$ cat src/rtl/csr_counter_file_if.sv
// CSR read/write bus between the core's CSR unit (master) and the counter CSR file (slave).
interface csr_counter_file_if #(
    parameter int XLEN = 64
);
    logic            csr_rvalid_i;
    logic [11:0]     csr_raddr_i;
    logic [XLEN-1:0] csr_rdata_o;
    logic            csr_rdata_valid_o;
    logic            csr_rerr_o;
    logic            csr_wvalid_i;
    logic [11:0]     csr_waddr_i;
    logic [XLEN-1:0] csr_wdata_i;
    logic            csr_werr_o;

    modport master (
        output csr_rvalid_i, csr_raddr_i, csr_wvalid_i, csr_waddr_i, csr_wdata_i,
        input  csr_rdata_o, csr_rdata_valid_o, csr_rerr_o, csr_werr_o
    );

    modport slave (
        input  csr_rvalid_i, csr_raddr_i, csr_wvalid_i, csr_waddr_i, csr_wdata_i,
        output csr_rdata_o, csr_rdata_valid_o, csr_rerr_o, csr_werr_o
    );
endinterface

$ cat src/rtl/csr_counter_file.sv
// Counter CSR file: mcycle, minstret, mhpmcounter3.., mhpmevent selectors and mcountinhibit.
// Define CSR_COUNTER_OVF_IRQ_EN to add sticky HPM overflow bits (mcountovf, 0x330) and ovf_irq_o.
module csr_counter_file #(
    parameter int XLEN         = 64,
    parameter int NUM_HPM      = 4,
    parameter int NUM_EVENTS   = 8,
    parameter int RETIRE_WIDTH = 2
) (
    input  logic                    clk,
    input  logic                    rst,
    csr_counter_file_if.slave       bus,
    input  logic [RETIRE_WIDTH-1:0] retire_valid_i,
    input  logic [RETIRE_WIDTH-1:0] retire_final_i,
    input  logic [NUM_EVENTS-1:0]   event_i,
    output logic                    ovf_irq_o
);

`ifdef CSR_COUNTER_OVF_IRQ_EN
    localparam bit OVF_EN = 1'b1;
`else
    localparam bit OVF_EN = 1'b0;
`endif

    localparam int               SEL_W    = $clog2(NUM_EVENTS + 1);
    localparam int               INH_W    = NUM_HPM + 3;
    localparam logic [INH_W-1:0] INH_MASK = ~INH_W'(2);
    localparam logic [XLEN-1:0]  ONE      = XLEN'(1);

    // Pages are 32-entry aligned blocks: 0xB00 (machine counters), 0xC00 (user aliases), 0x320 (selectors).
    localparam logic [6:0]  MCNT_PAGE          = 7'h58;
    localparam logic [6:0]  UCNT_PAGE          = 7'h60;
    localparam logic [6:0]  MEVT_PAGE          = 7'h19;
    localparam logic [11:0] MCOUNTINHIBIT_ADDR = 12'h320;
    localparam logic [11:0] MCOUNTOVF_ADDR     = 12'h330;

    logic [XLEN-1:0]   cycle_q, cycle_d;
    logic [XLEN-1:0]   instret_q, instret_d;
    logic [XLEN-1:0]   hpm_q [NUM_HPM];
    logic [XLEN-1:0]   hpm_d [NUM_HPM];
    logic [SEL_W-1:0]  sel_q [NUM_HPM];
    logic [SEL_W-1:0]  sel_d [NUM_HPM];
    logic [INH_W-1:0]  inhibit_q, inhibit_d;
    logic [XLEN-1:0]   rdata_q, rdata_d;
    logic              rvalid_q, rvalid_d;
    logic              rerr_q, rerr_d;

    logic [6:0]        wpage, rpage;
    logic [4:0]        widx, ridx;
    logic              we_cycle, we_instret, we_inhibit, we_ovf;
    logic [NUM_HPM-1:0] we_hpm, we_sel;
    logic              w_hit;
    logic [XLEN-1:0]   rd_val;
    logic              rd_ok;
    logic [XLEN-1:0]   retire_cnt;
    logic [NUM_HPM-1:0] hpm_hit, hpm_inc;

    assign wpage = bus.csr_waddr_i[11:5];
    assign widx  = bus.csr_waddr_i[4:0];
    assign rpage = bus.csr_raddr_i[11:5];
    assign ridx  = bus.csr_raddr_i[4:0];

    // 0x330 is decoded ahead of the selector page so it is never taken as a selector address.
    always_comb begin
        we_cycle   = 1'b0;
        we_instret = 1'b0;
        we_inhibit = 1'b0;
        we_ovf     = 1'b0;
        we_hpm     = '0;
        we_sel     = '0;
        if (bus.csr_wvalid_i) begin
            if (wpage == MCNT_PAGE) begin
                we_cycle   = (widx == 5'd0);
                we_instret = (widx == 5'd2);
                for (int i = 0; i < NUM_HPM; i++) begin
                    we_hpm[i] = (widx == 5'(i + 3));
                end
            end else if (bus.csr_waddr_i == MCOUNTINHIBIT_ADDR) begin
                we_inhibit = 1'b1;
            end else if (bus.csr_waddr_i == MCOUNTOVF_ADDR) begin
                we_ovf = OVF_EN;
            end else if (wpage == MEVT_PAGE) begin
                for (int i = 0; i < NUM_HPM; i++) begin
                    we_sel[i] = (widx == 5'(i + 3));
                end
            end
        end
    end

    assign w_hit          = we_cycle | we_instret | we_inhibit | we_ovf | (|we_hpm) | (|we_sel);
    assign bus.csr_werr_o = bus.csr_wvalid_i & ~w_hit;

`ifdef CSR_COUNTER_OVF_IRQ_EN
    logic [NUM_HPM-1:0] ovf_q, ovf_d, ovf_set, ovf_clr;
    logic               irq_q, irq_d;
`endif

    always_comb begin
        rd_val = '0;
        rd_ok  = 1'b0;
        if (rpage == MCNT_PAGE || rpage == UCNT_PAGE) begin
            if (ridx == 5'd0) begin
                rd_val = cycle_q;
                rd_ok  = 1'b1;
            end else if (ridx == 5'd2) begin
                rd_val = instret_q;
                rd_ok  = 1'b1;
            end else begin
                for (int i = 0; i < NUM_HPM; i++) begin
                    if (ridx == 5'(i + 3)) begin
                        rd_val = hpm_q[i];
                        rd_ok  = 1'b1;
                    end
                end
            end
        end else if (bus.csr_raddr_i == MCOUNTINHIBIT_ADDR) begin
            rd_val = XLEN'(inhibit_q);
            rd_ok  = 1'b1;
        end else if (bus.csr_raddr_i == MCOUNTOVF_ADDR) begin
`ifdef CSR_COUNTER_OVF_IRQ_EN
            rd_val = XLEN'({ovf_q, 3'b000});
            rd_ok  = 1'b1;
`endif
        end else if (rpage == MEVT_PAGE) begin
            for (int i = 0; i < NUM_HPM; i++) begin
                if (ridx == 5'(i + 3)) begin
                    rd_val = XLEN'(sel_q[i]);
                    rd_ok  = 1'b1;
                end
            end
        end
    end

    always_comb begin
        rvalid_d = bus.csr_rvalid_i;
        rdata_d  = rdata_q;
        rerr_d   = 1'b0;
        if (bus.csr_rvalid_i) begin
            rdata_d = rd_ok ? rd_val : '0;
            rerr_d  = ~rd_ok;
        end
    end

    // Increments use the pre-write inhibit/selector state; a write to a counter replaces its increment.
    always_comb begin
        retire_cnt = '0;
        for (int i = 0; i < RETIRE_WIDTH; i++) begin
            retire_cnt = retire_cnt + XLEN'(retire_valid_i[i] & retire_final_i[i]);
        end

        hpm_hit = '0;
        for (int i = 0; i < NUM_HPM; i++) begin
            for (int e = 0; e < NUM_EVENTS; e++) begin
                if (sel_q[i] == SEL_W'(e + 1) && event_i[e]) begin
                    hpm_hit[i] = 1'b1;
                end
            end
        end

        cycle_d = inhibit_q[0] ? cycle_q : cycle_q + ONE;
        if (we_cycle) begin
            cycle_d = bus.csr_wdata_i;
        end

        instret_d = inhibit_q[2] ? instret_q : instret_q + retire_cnt;
        if (we_instret) begin
            instret_d = bus.csr_wdata_i;
        end

        hpm_inc = '0;
        for (int i = 0; i < NUM_HPM; i++) begin
            hpm_inc[i] = hpm_hit[i] & ~inhibit_q[i + 3];
            hpm_d[i]   = hpm_inc[i] ? hpm_q[i] + ONE : hpm_q[i];
            if (we_hpm[i]) begin
                hpm_d[i] = bus.csr_wdata_i;
            end
            sel_d[i] = we_sel[i] ? bus.csr_wdata_i[SEL_W-1:0] : sel_q[i];
        end

        inhibit_d = we_inhibit ? (bus.csr_wdata_i[INH_W-1:0] & INH_MASK) : inhibit_q;
    end

    always_ff @(posedge clk) begin
        if (rst) begin
            cycle_q   <= '0;
            instret_q <= '0;
            inhibit_q <= '0;
            rdata_q   <= '0;
            rvalid_q  <= 1'b0;
            rerr_q    <= 1'b0;
            for (int i = 0; i < NUM_HPM; i++) begin
                hpm_q[i] <= '0;
                sel_q[i] <= '0;
            end
        end else begin
            cycle_q   <= cycle_d;
            instret_q <= instret_d;
            inhibit_q <= inhibit_d;
            rdata_q   <= rdata_d;
            rvalid_q  <= rvalid_d;
            rerr_q    <= rerr_d;
            for (int i = 0; i < NUM_HPM; i++) begin
                hpm_q[i] <= hpm_d[i];
                sel_q[i] <= sel_d[i];
            end
        end
    end

    assign bus.csr_rdata_o       = rdata_q;
    assign bus.csr_rdata_valid_o = rvalid_q;
    assign bus.csr_rerr_o        = rerr_q;

`ifdef CSR_COUNTER_OVF_IRQ_EN
    // Only a wrap caused by an increment is an overflow; if set and clear collide, set wins.
    always_comb begin
        ovf_set = '0;
        for (int i = 0; i < NUM_HPM; i++) begin
            ovf_set[i] = hpm_inc[i] & ~we_hpm[i] & (hpm_q[i] == '1);
        end
        ovf_clr = we_ovf ? bus.csr_wdata_i[NUM_HPM+2:3] : '0;
        ovf_d   = (ovf_q & ~ovf_clr) | ovf_set;
        irq_d   = |ovf_d;
    end

    always_ff @(posedge clk) begin
        if (rst) begin
            ovf_q <= '0;
            irq_q <= 1'b0;
        end else begin
            ovf_q <= ovf_d;
            irq_q <= irq_d;
        end
    end

    assign ovf_irq_o = irq_q;
`else
    assign ovf_irq_o = 1'b0;
`endif

endmodule

$ cat src/flat_wrapper.sv
// flat-port wrapper written by rule: the top's interface ports become plain ports
module csr_counter_file_flat 
#(
    parameter int XLEN         = 64,
    parameter int NUM_HPM      = 4,
    parameter int NUM_EVENTS   = 8,
    parameter int RETIRE_WIDTH = 2
)
  (clk, rst, retire_valid_i, retire_final_i, event_i, ovf_irq_o, bus_csr_rvalid_i, bus_csr_raddr_i, bus_csr_wvalid_i, bus_csr_waddr_i, bus_csr_wdata_i, bus_csr_rdata_o, bus_csr_rdata_valid_o, bus_csr_rerr_o, bus_csr_werr_o);
  csr_counter_file_if #(.XLEN(XLEN)) bus_i ();
  input  logic clk;
  input  logic rst;
  input  logic [RETIRE_WIDTH-1:0] retire_valid_i;
  input  logic [RETIRE_WIDTH-1:0] retire_final_i;
  input  logic [NUM_EVENTS-1:0] event_i;
  output logic ovf_irq_o;
  input wire logic [$bits(bus_i.csr_rvalid_i)-1:0] bus_csr_rvalid_i;
  input wire logic [$bits(bus_i.csr_raddr_i)-1:0] bus_csr_raddr_i;
  input wire logic [$bits(bus_i.csr_wvalid_i)-1:0] bus_csr_wvalid_i;
  input wire logic [$bits(bus_i.csr_waddr_i)-1:0] bus_csr_waddr_i;
  input wire logic [$bits(bus_i.csr_wdata_i)-1:0] bus_csr_wdata_i;
  output wire logic [$bits(bus_i.csr_rdata_o)-1:0] bus_csr_rdata_o;
  output wire logic [$bits(bus_i.csr_rdata_valid_o)-1:0] bus_csr_rdata_valid_o;
  output wire logic [$bits(bus_i.csr_rerr_o)-1:0] bus_csr_rerr_o;
  output wire logic [$bits(bus_i.csr_werr_o)-1:0] bus_csr_werr_o;
  assign bus_i.csr_rvalid_i = bus_csr_rvalid_i;
  assign bus_i.csr_raddr_i = bus_csr_raddr_i;
  assign bus_i.csr_wvalid_i = bus_csr_wvalid_i;
  assign bus_i.csr_waddr_i = bus_csr_waddr_i;
  assign bus_i.csr_wdata_i = bus_csr_wdata_i;
  assign bus_csr_rdata_o = bus_i.csr_rdata_o;
  assign bus_csr_rdata_valid_o = bus_i.csr_rdata_valid_o;
  assign bus_csr_rerr_o = bus_i.csr_rerr_o;
  assign bus_csr_werr_o = bus_i.csr_werr_o;
  csr_counter_file #(.XLEN(XLEN), .NUM_HPM(NUM_HPM), .NUM_EVENTS(NUM_EVENTS), .RETIRE_WIDTH(RETIRE_WIDTH)) u_core (.clk(clk), .rst(rst), .bus(bus_i), .retire_valid_i(retire_valid_i), .retire_final_i(retire_final_i), .event_i(event_i), .ovf_irq_o(ovf_irq_o));
endmodule
$ cat config.mk
export PLATFORM = asap7
export DESIGN_NAME = csr_counter_file_flat
export DESIGN_NICKNAME = d
export VERILOG_FILES = /design/src/rtl/csr_counter_file_if.sv /design/src/rtl/csr_counter_file.sv /design/src/flat_wrapper.sv
export SDC_FILE = /design/constraint.sdc
export NUM_CORES = 2
export LEC_CHECK = 0
export ABC_CLOCK_PERIOD_IN_PS = 505
export BUFFER_PORTS_ARGS = -buffer_cell BUFx2_ASAP7_75t_R
export CORE_MARGIN = 1.2
export CORE_UTILIZATION = 62
export CORNER = TC
export CTS_CLUSTER_DIAMETER = 10
export DETAILED_ROUTE_END_ITERATION = 10
export PLACE_DENSITY_LB_ADDON = 0.2
export SLEW_MARGIN = 30
export SYNTH_ARGS = -nofsm -noshare
export SYNTH_HDL_FRONTEND = slang
export SYNTH_SLANG_ARGS = --single-unit
export TNS_END_PERCENT = 30
$ cat constraint.sdc
# times in ps, capacitances in fF
create_clock -name clk -period 505 [get_ports clk]
set_clock_uncertainty 20 [all_clocks]
set_input_delay 25.25 -clock clk [delete_from_list [all_inputs] [get_ports clk]]
set_output_delay 25.25 -clock clk [all_outputs]
set_load 1 [all_outputs]
$ cat asap7_excerpts/config.mk
# From asap7/config.mk (excerpt)
# The design's config.mk overrides what is set with ?=.
export DONT_USE_CELLS          = *x1p*_ASAP7* *xp*_ASAP7*
export DONT_USE_CELLS          += SDF* ICG*
export PLACE_DENSITY ?= 0.60
export MIN_ROUTING_LAYER       ?= M2
export MIN_CLK_ROUTING_LAYER   ?= M4
export MAX_ROUTING_LAYER       ?= M7
$ cat asap7_excerpts/tech.lef
# From asap7/lef/asap7_tech_1x_201209.lef (excerpt)
LAYER M2
  TYPE ROUTING ;
  DIRECTION HORIZONTAL ;
  WIDTH 0.018 ;
  PITCH 0.045 0.036 ;
END M2
LAYER M3
  TYPE ROUTING ;
  DIRECTION VERTICAL ;
  PITCH 0.036 ;
  WIDTH 0.018 ;
END M3
LAYER M4
  TYPE ROUTING ;
  DIRECTION HORIZONTAL ;
  PITCH 0.048 ;
  WIDTH 0.024 ;
END M4
LAYER M5
  TYPE ROUTING ;
  DIRECTION VERTICAL ;
  PITCH 0.048 ;
  WIDTH 0.024 ;
END M5
LAYER M6
  TYPE ROUTING ;
  DIRECTION HORIZONTAL ;
  PITCH 0.064 ;
  WIDTH 0.032 ;
END M6
LAYER M7
  TYPE ROUTING ;
  DIRECTION VERTICAL ;
  PITCH 0.064 ;
  WIDTH 0.032 ;
  TYPE ROUTING ;
  DIRECTION VERTICAL ;
END M7
# From asap7/lef/asap7sc7p5t_28_R_1x_220121a.lef (excerpt)
SITE asap7sc7p5t
  CLASS CORE ;
  SIZE 0.054 BY 0.270 ;
END asap7sc7p5t
$ cat asap7_excerpts/setRC.tcl
# From asap7/setRC.tcl (excerpt)
# Resistance in kohm and capacitance in fF, per um of wire. Final timing uses extracted values instead.
set_layer_rc -layer M2 -resistance 4.62311E-02 -capacitance 1.84542E-01
set_layer_rc -layer M3 -resistance 3.63251E-02 -capacitance 1.53955E-01
set_layer_rc -layer M4 -resistance 2.03083E-02 -capacitance 1.89434E-01
set_layer_rc -layer M5 -resistance 1.93005E-02 -capacitance 1.71593E-01
set_layer_rc -layer M6 -resistance 1.18619E-02 -capacitance 1.76146E-01
set_layer_rc -layer M7 -resistance 1.25311E-02 -capacitance 1.47030E-01
set_wire_rc -signal -resistance 3.23151E-02 -capacitance 1.73323E-01
set_wire_rc -clock -resistance 5.13971E-02 -capacitance 1.44549E-01
$ cat asap7_excerpts/cells.lib
/* Parts of the Liberty data used for synthesis and timing (excerpt, values as in the source). It
   holds, for a selection of cell families, the type with the most total area after synthesis. Some
   cells of the worst setup path after layout are included. Some of that path's arcs have their
   delay table, with only the index points near the path's slews and loads. Where several tables fit
   an arc's edges, the slowest sets its delay; tables that set no delay on this path are left out.
   The other tables are samples, cut to their first index points. Units and nominal conditions, the
   same in each file, are given once. Everything else is left out. */
/* asap7/lib/NLDM/asap7sc7p5t_AO_RVT_TT_nldm_211120.lib.gz */
library (asap7sc7p5t_AO_RVT_TT_nldm_211120) {
  delay_model : table_lookup;
  capacitive_load_unit (1,ff);
  leakage_power_unit : "1pW";
  time_unit : "1ps";
  voltage_unit : "1V";
  nom_temperature : 25;
  nom_voltage : 0.7;
  operating_conditions (PVT_0P7V_25C) {
    process : 1;
    temperature : 25;
    voltage : 0.7;
  }
  lu_table_template (delay_template_7x7_x1) {
    variable_1 : input_net_transition;
    variable_2 : total_output_net_capacitance;
  }
  cell (AO32x1_ASAP7_75t_R) {
    area : 0.11664;
    pin (Y) {
      direction : output;
      function : "(A1 * A2 * A3) + (B1 * B2)";
      max_capacitance : 46.08;
      timing () {
        related_pin : "A3";
        timing_sense : positive_unate;
        timing_type : combinational;
        when : "(A1 * A2 * B1 * !B2)";
        cell_rise (delay_template_7x7_x1) {
          index_1 ("5, 10, 20");
          index_2 ("0.72, 1.44, 2.88");
          values ( \
            "23.019, 26.7841, 33.2755", \
            "24.0355, 27.7982, 34.2898", \
            "25.7983, 29.5538, 36.0521" \
          );
        }
      }
    }
    pin (A1) {
      direction : input;
      capacitance : 0.502399;
    }
    pin (A2) {
      direction : input;
      capacitance : 0.416872;
    }
    pin (A3) {
      direction : input;
      capacitance : 0.465327;
    }
    pin (B1) {
      direction : input;
      capacitance : 0.443051;
    }
    pin (B2) {
      direction : input;
      capacitance : 0.401133;
    }
  }
}
/* asap7/lib/NLDM/asap7sc7p5t_INVBUF_RVT_TT_nldm_220122.lib.gz */
library (asap7sc7p5t_INVBUF_RVT_TT_nldm_211120) {
  lu_table_template (delay_template_7x7_x1) {
    variable_1 : input_net_transition;
    variable_2 : total_output_net_capacitance;
  }
  cell (INVx1_ASAP7_75t_R) {
    area : 0.04374;
    pin (Y) {
      direction : output;
      function : "!A";
      max_capacitance : 46.08;
      timing () {
        related_pin : "A";
        timing_sense : negative_unate;
        timing_type : combinational;
        cell_rise (delay_template_7x7_x1) {
          index_1 ("20, 40");
          index_2 ("1.44, 2.88");
          values ( \
            "15.2686, 21.1646", \
            "20.6986, 28.2361" \
          );
        }
      }
    }
    pin (A) {
      direction : input;
      capacitance : 0.619928;
    }
  }
}
/* asap7/lib/NLDM/asap7sc7p5t_OA_RVT_TT_nldm_211120.lib.gz */
library (asap7sc7p5t_OA_RVT_TT_nldm_211120) {
  cell (OA22x2_ASAP7_75t_R) {
    area : 0.1458;
    leakage_power () {
      value : 190.833;
    }
    pin (Y) {
      direction : output;
      function : "(A1 * B1) + (A1 * B2) + (A2 * B1) + (A2 * B2)";
      max_capacitance : 92.16;
    }
    pin (A1) {
      direction : input;
      capacitance : 0.547235;
    }
    pin (A2) {
      direction : input;
      capacitance : 0.585863;
    }
    pin (B1) {
      direction : input;
      capacitance : 0.500152;
    }
    pin (B2) {
      direction : input;
      capacitance : 0.554659;
    }
  }
}
/* asap7/lib/NLDM/asap7sc7p5t_SEQ_RVT_TT_nldm_220123.lib */
library (asap7sc7p5t_SEQ_RVT_TT_nldm_220123) {
  lu_table_template (delay_template_7x7) {
    variable_1 : input_net_transition;
    variable_2 : total_output_net_capacitance;
  }
  power_lut_template (passive_power_template_7x1) {
    variable_1 : input_transition_time;
  }
  cell (DFFHQNx1_ASAP7_75t_R) {
    area : 0.2916;
    leakage_power () {
      value : 229.737;
    }
    pin (QN) {
      direction : output;
      function : "IQN";
      max_capacitance : 46.08;
      timing () {
        related_pin : "CLK";
        timing_sense : non_unate;
        timing_type : rising_edge;
        cell_fall (delay_template_7x7) {
          index_1 ("20, 40");
          index_2 ("0.72, 1.44, 2.88");
          values ( \
            "50.4067, 55.6394, 63.9543", \
            "56.0443, 61.2689, 69.5821" \
          );
        }
      }
    }
    pin (CLK) {
      direction : input;
      capacitance : 0.474736;
      internal_power () {
        when : "(!D * !QN)";
        fall_power (passive_power_template_7x1) {
          index_1 ("5, 10, 20");
          values ( \
            "0.573837, 0.570405, 0.564506" \
          );
        }
      }
    }
    pin (D) {
      direction : input;
      capacitance : 0.558822;
    }
    ff (IQN,IQNN) {
      clocked_on : "CLK";
      next_state : "!D";
    }
  }
}
/* asap7/lib/NLDM/asap7sc7p5t_SIMPLE_RVT_TT_nldm_211120.lib.gz */
library (asap7sc7p5t_SIMPLE_RVT_TT_nldm_211120) {
  lu_table_template (delay_template_7x7_x1) {
    variable_1 : input_net_transition;
    variable_2 : total_output_net_capacitance;
  }
  cell (AND2x2_ASAP7_75t_R) {
    area : 0.08748;
    leakage_power () {
      value : 149.786;
    }
    pin (Y) {
      direction : output;
      function : "(A * B)";
      max_capacitance : 92.16;
    }
    pin (A) {
      direction : input;
      capacitance : 0.483326;
    }
    pin (B) {
      direction : input;
      capacitance : 0.526322;
    }
  }
  cell (FAx1_ASAP7_75t_R) {
    area : 0.20412;
    pin (CON) {
      direction : output;
      function : "(!A * !B) + (!A * !CI) + (!B * !CI)";
      max_capacitance : 46.08;
      timing () {
        related_pin : "A";
        timing_sense : negative_unate;
        timing_type : combinational;
        when : "(!B * CI)";
        cell_fall (delay_template_7x7_x1) {
          index_1 ("10, 20, 40, 80");
          index_2 ("1.44, 2.88, 5.76");
          values ( \
            "20.398, 28.7557, 45.3669", \
            "22.9261, 31.3277, 47.9456", \
            "27.4998, 36.1978, 52.8361", \
            "34.4601, 44.5073, 62.4114" \
          );
        }
      }
    }
    pin (SN) {
      direction : output;
      function : "(A * B * !CI) + (A * !B * CI) + (!A * B * CI) + (!A * !B * !CI)";
      max_capacitance : 46.08;
    }
    pin (A) {
      direction : input;
      capacitance : 1.82696;
    }
    pin (B) {
      direction : input;
      capacitance : 1.99671;
    }
    pin (CI) {
      direction : input;
      capacitance : 1.49446;
    }
  }
  cell (NAND2x1_ASAP7_75t_R) {
    area : 0.08748;
    pin (Y) {
      direction : output;
      function : "(!A) + (!B)";
      max_capacitance : 46.08;
      timing () {
        related_pin : "B";
        timing_sense : negative_unate;
        timing_type : combinational;
        cell_rise (delay_template_7x7_x1) {
          index_1 ("20, 40, 80");
          index_2 ("0.72, 1.44");
          values ( \
            "13.3084, 16.7799", \
            "17.7759, 22.5123", \
            "24.1527, 30.6965" \
          );
        }
      }
    }
    pin (A) {
      direction : input;
      capacitance : 0.990183;
    }
    pin (B) {
      direction : input;
      capacitance : 0.990331;
    }
  }
  cell (OR3x1_ASAP7_75t_R) {
    area : 0.08748;
    leakage_power () {
      value : 98.7865;
    }
    pin (Y) {
      direction : output;
      function : "(A) + (B) + (C)";
      max_capacitance : 46.08;
    }
    pin (A) {
      direction : input;
      capacitance : 0.591509;
    }
    pin (B) {
      direction : input;
      capacitance : 0.553062;
    }
    pin (C) {
      direction : input;
      capacitance : 0.553348;
    }
  }
  cell (OR5x1_ASAP7_75t_R) {
    area : 0.11664;
    pin (Y) {
      direction : output;
      function : "(A) + (B) + (C) + (D) + (E)";
      max_capacitance : 46.08;
      timing () {
        related_pin : "E";
        timing_sense : positive_unate;
        timing_type : combinational;
        cell_fall (delay_template_7x7_x1) {
          index_1 ("20, 40, 80");
          index_2 ("0.72, 1.44, 2.88");
          values ( \
            "48.4148, 52.9409, 60.2208", \
            "51.6454, 56.1852, 63.4548", \
            "56.4926, 61.1164, 68.4875" \
          );
        }
      }
    }
    pin (A) {
      direction : input;
      capacitance : 0.516661;
    }
    pin (B) {
      direction : input;
      capacitance : 0.469667;
    }
    pin (C) {
      direction : input;
      capacitance : 0.468006;
    }
    pin (D) {
      direction : input;
      capacitance : 0.468636;
    }
    pin (E) {
      direction : input;
      capacitance : 0.505944;
    }
  }
}
# Use of the excerpt's cells after synthesis
# cell n area_um2
set synth_cell_usage {}
lappend synth_cell_usage {DFFHQNx1 472 137.635}
lappend synth_cell_usage {OR3x1 289 25.282}
lappend synth_cell_usage {AND2x2 254 22.220}
lappend synth_cell_usage {OA22x2 140 20.412}
lappend synth_cell_usage {NAND2x1 195 17.059}
lappend synth_cell_usage {AO32x1 134 15.630}
lappend synth_cell_usage {OR5x1 96 11.197}
lappend synth_cell_usage {INVx1 195 8.529}
lappend synth_cell_usage {FAx1 1 0.204}
lappend synth_cell_usage {{other types (29)} 1844 192.383}
lappend synth_cell_usage {total 3620 450.551}

# Slew, load and delay along the final worst setup path
# Extracted parasitics: loads include the wires, and delays are computed at the effective capacitance, not at the whole load.
dict set report layout_path_start {
  path_type {register to register}
  launch_clk_at_ps 105.9
}
# cell pins edge_in_out wire_delay_in_ps input_slew_ps fanout load_cap_fF cell_delay_ps
set layout_arcs {}
lappend layout_arcs {DFFHQNx1 {CLK to QN} {rise to fall} 0.0 22.0 2 1.49 56.5}
lappend layout_arcs {INVx1 {A to Y} {fall to rise} 0.1 25.3 2 2.46 21.2}
lappend layout_arcs {FAx1 {A to CON} {rise to fall} 0.1 27.5 3 2.58 31.3}
lappend layout_arcs {OR3x1 {C to Y} {fall to fall} 0.2 45.6 6 4.87 51.9}
lappend layout_arcs {OR5x1 {D to Y} {fall to fall} 0.9 42.0 5 4.76 70.7}
lappend layout_arcs {OR4x1 {C to Y} {fall to fall} 1.2 47.6 6 5.25 63.5}
lappend layout_arcs {OR5x1 {D to Y} {fall to fall} 1.0 47.0 4 3.51 66.6}
lappend layout_arcs {OR5x1 {E to Y} {fall to fall} 0.5 38.0 2 1.81 57.6}
lappend layout_arcs {NAND2x1 {B to Y} {fall to rise} 0.2 25.2 1 0.56 13.6}
lappend layout_arcs {AO32x1 {A3 to Y} {rise to rise} 0.0 18.0 1 0.62 24.9}
dict set report layout_capture {
  t_arrival_ps 567.9
  required_ps 568.6
  path_slack_ps 0.6
}

==> flow_summary_export.csv <==
group,metric,value,unit
route,wl_per_cell,3.52,um
timing,tns,0,ps
clocking,clock_latency,107,ps
route,avgViaCountPerCell,9.71,
logic_synthesis,synthDistinctLibCells,38,
critical_path,critPathMaxStageDelay,71,ps
route,vias,41058,
final_layout,final_net_count,4066,
placement,hpwl,10.9,mm
global_routing,grt_overflow,0,
floorplan,io_pins,172,
timing,max_freq,1980,MHz
timing,rsz0062_at_grt,"no",
logic_synthesis,syn_area_per_cell,0.124,um^2
global_routing,grt_pass1_vias,34718,
placement,port_buffers,170,
floorplan,start_util,0.627,
critical_path,cp.required,569,ps
logic_synthesis,seq_area_frac_synth,0.305,
critical_path,worstPathArrival,568,ps
final_layout,syn_to_final_growth,10.2,%
timing,hold_viol,0,
clocking,cts_tree,"built",
floorplan,die_area,862,um^2
clocking,cts_sinks,472,
clocking,cts_max_level,1,
floorplan,dieHeight,29.4,um
critical_path,crit_chain,"INVx1 > FAx1 > OR3x1 > OR5x1 > OR4x1 > OR5x1 > OR5x1 > NAND2x1 > AO32x1",
logic_synthesis,yosysTopAreaCellShare,0.305,
status,outcome,"finished clean",
route,antenna_left,0,
power,vdd.ir_drop.worst,4.01,mV
logic_synthesis,yosys.area.top_type,"DFFHQNx1",
global_routing,grt_max_degree,113,
route,drc,0,
clocking,cts_buffers,29,
final_layout,final_cells,4230,
placement,place_inst,3872,
flow_run,max_cap_violations,0,
critical_path,cp_max_fo,6,
route,firstDrtPassIters,5,
timing,tightest_slew,227,ps
final_layout,fill_cells,3713,
logic_synthesis,netlist_area,451,um^2
critical_path,path_buf_inv,1,
critical_path,end_kind,"flip-flop",
global_routing,track_usage,0.196,
power,powerDensity,4340,nW/um^2
critical_path,slowest_stage,"OR5x1",
floorplan,fp-row-count,99,
timing,slew_headroom,0.289,
placement,gp_congestion,0.731,
logic_synthesis,synth-seq-cells,472,
final_layout,final_common_cell,"BUFx2",
clocking,postCtsSetupBuffers,0,
logic_synthesis,syn_inst,3620,
logic_synthesis,synthArstFlopShare,0,
logic_synthesis,yosys_most_used_dff,"DFFHQNx1",
timing,fin_crit_sh,0.999,
critical_path,cp_common_cell,"OR5x1",
final_layout,antenna_cells,0,
final_layout,mostFrequentLayoutCells,"475 x BUFx2, 472 x DFFHQNx1, 288 x OR3x1",
critical_path,crit_type,"flip-flop to flip-flop",
floorplan,core_area,719,um^2
critical_path,critPathLaunchType,"flip-flop",
logic_synthesis,ys_warn_count,1,
worst_hold_path,hp-class,"input port to flip-flop",
logic_synthesis,yosys-top-cells-area,"DFFHQNx1 31%, OR3x1 5.6%, OR4x1 5.2%",
route,drt_iter0_markers,1494,
route,wl,14.9,mm
clocking,cts.path.max_buffers,3,
power,leakagePower,506,nW
floorplan,die_w,29.4,um
final_layout,drive_gt1_frac,0.398,
timing,setup_viol,0,
timing,drv_slew,0,
global_routing,grt_pass1_wl,21.0,mm
timing,finalCriticalPeriod,504,ps
final_layout,post-route-util,0.691,
clocking,cts-root-buf,"BUFx8",
logic_synthesis,synth_nets,3725,
critical_path,cpLargestDelayFamily,"simple AND/OR/NAND/NOR gates",
clocking,cts.reportedPaths.clkPinSlew,22,ps
timing,worst_hold_slack,3.65,ps
[cell usage after synthesis (11+ instances only)]
library cell	number
AND2x2	254
AND3x1	176
AND4x1	37
AO21x1	170
AO221x1	24
AO22x1	23
AO32x1	134
AOI211x1	11
AOI21x1	34
BUFx2	270
DFFHQNx1	472
INVx1	195
NAND2x1	195
NOR2x1	129
NOR3x1	11
OA211x2	114
OA21x2	108
OA222x2	25
OA22x2	140
OAI21x1	101
OAI22x1	59
OR2x2	140
OR3x1	289
OR4x1	231
OR5x1	96
XNOR2x2	77
XOR2x2	81
[state kept, by name, summed over array words and instances (netlist names)]
name,cells
u_core.bus.csr_rdata_valid_o,1
u_core.cycle_q,64
u_core.bus.csr_rerr_o,1
u_core.hpm_q,256
u_core.inhibit_q,6
u_core.sel_q,16
u_core.bus.csr_rdata_o,64
u_core.instret_q,64
[stage by stage]
stage	cell area [um^2]	power [mW]	setup WS, ps
floorplan	451	1.22	51.3
global placement	461	1.27	20.3
detailed placement	461	1.27	18.9
CTS	496	2.14	8.02
global route	496	2.18	2.17
finish	496	2.15	0.641
[kinds of logic after synthesis]
group           synth area share
buf+inv                   0.0635
other cells            0.0000971
compound gates             0.252
flops                      0.305
fa+ha+maj               0.000453
simple gates               0.323
xor+xnor                  0.0562
[worst reg2reg max path: stages (launching register included)]
cell	delay, ps
DFFHQNx1	56
INVx1	21
FAx1	31
OR3x1	52
OR5x1	72
OR4x1	65
OR5x1	68
OR5x1	58
NAND2x1	14
AO32x1	25
[where the power goes]
group | internal (mW) | leakage (nW) | switching, mW | total (mW)
Clock | 0.445 | 18.0 | 0.446 | 0.891
Combinational | 0.0566 | 385 | 0.0932 | 0.150
Sequential | 1.11 | 103 | 0.00310 | 1.11
[path summary, 6_finish.rpt]
| check | startpoint | to | slack [ps] | depth (start not counted) |
|---|---|---|---|---|
| hold reg to reg | u_core.bus.csr_rdata_o[6]$_SDFFE_PP0P_ | u_core.bus.csr_rdata_o[6]$_SDFFE_PP0P_ | 41 | 1 |
| setup / recovery | u_core.instret_q[0]$_SDFFE_PP0P_ | u_core.instret_q[55]$_SDFFE_PP0P_ | 0.6 | 9 |
| setup reg to reg | u_core.instret_q[0]$_SDFFE_PP0P_ | u_core.instret_q[55]$_SDFFE_PP0P_ | 0.6 | 9 |
| hold / removal | bus_csr_wdata_i[58] | u_core.instret_q[58]$_SDFFE_PP0P_ | 4 | 6 |
[layer usage]
| metal | GRT usage | vias up | wire length, um |
|---|---|---|---|
| M1 | - | 14116 | - |
| M4 | 0.132 | 633 | 3580 |
| M6 | 0.000568 | 0 | 90 |
| M3 | 0.364 | 4942 | 6520 |
| M7 | 0 | - | 0 |
| M5 | 0.0275 | 103 | 386 |
| M2 | 0.443 | 21264 | 4300 |
[cell type report]
cell class	count	area, um^2	share of cell area
clock buffers	37	10.2	0.0205
clock inverters	15	2.92	0.00587
inverters	195	8.57	0.0173
multi-input cells	2679	284	0.573
flip-flops and latches	472	138	0.277
well taps	248	7.23	0.0146
tie cells	1	0.0437	0.0000881
repair buffers	583	45.5	0.0916
[what timing repair did]
item | in CTS | in global routing
endpoints found under the setup margin | 0 | 3
hold buffers | 306 | 0
resized for setup | 0 | 2
hold endpoints to repair | 439 | 0
Note: power is estimated with default switching activity, not from simulation.
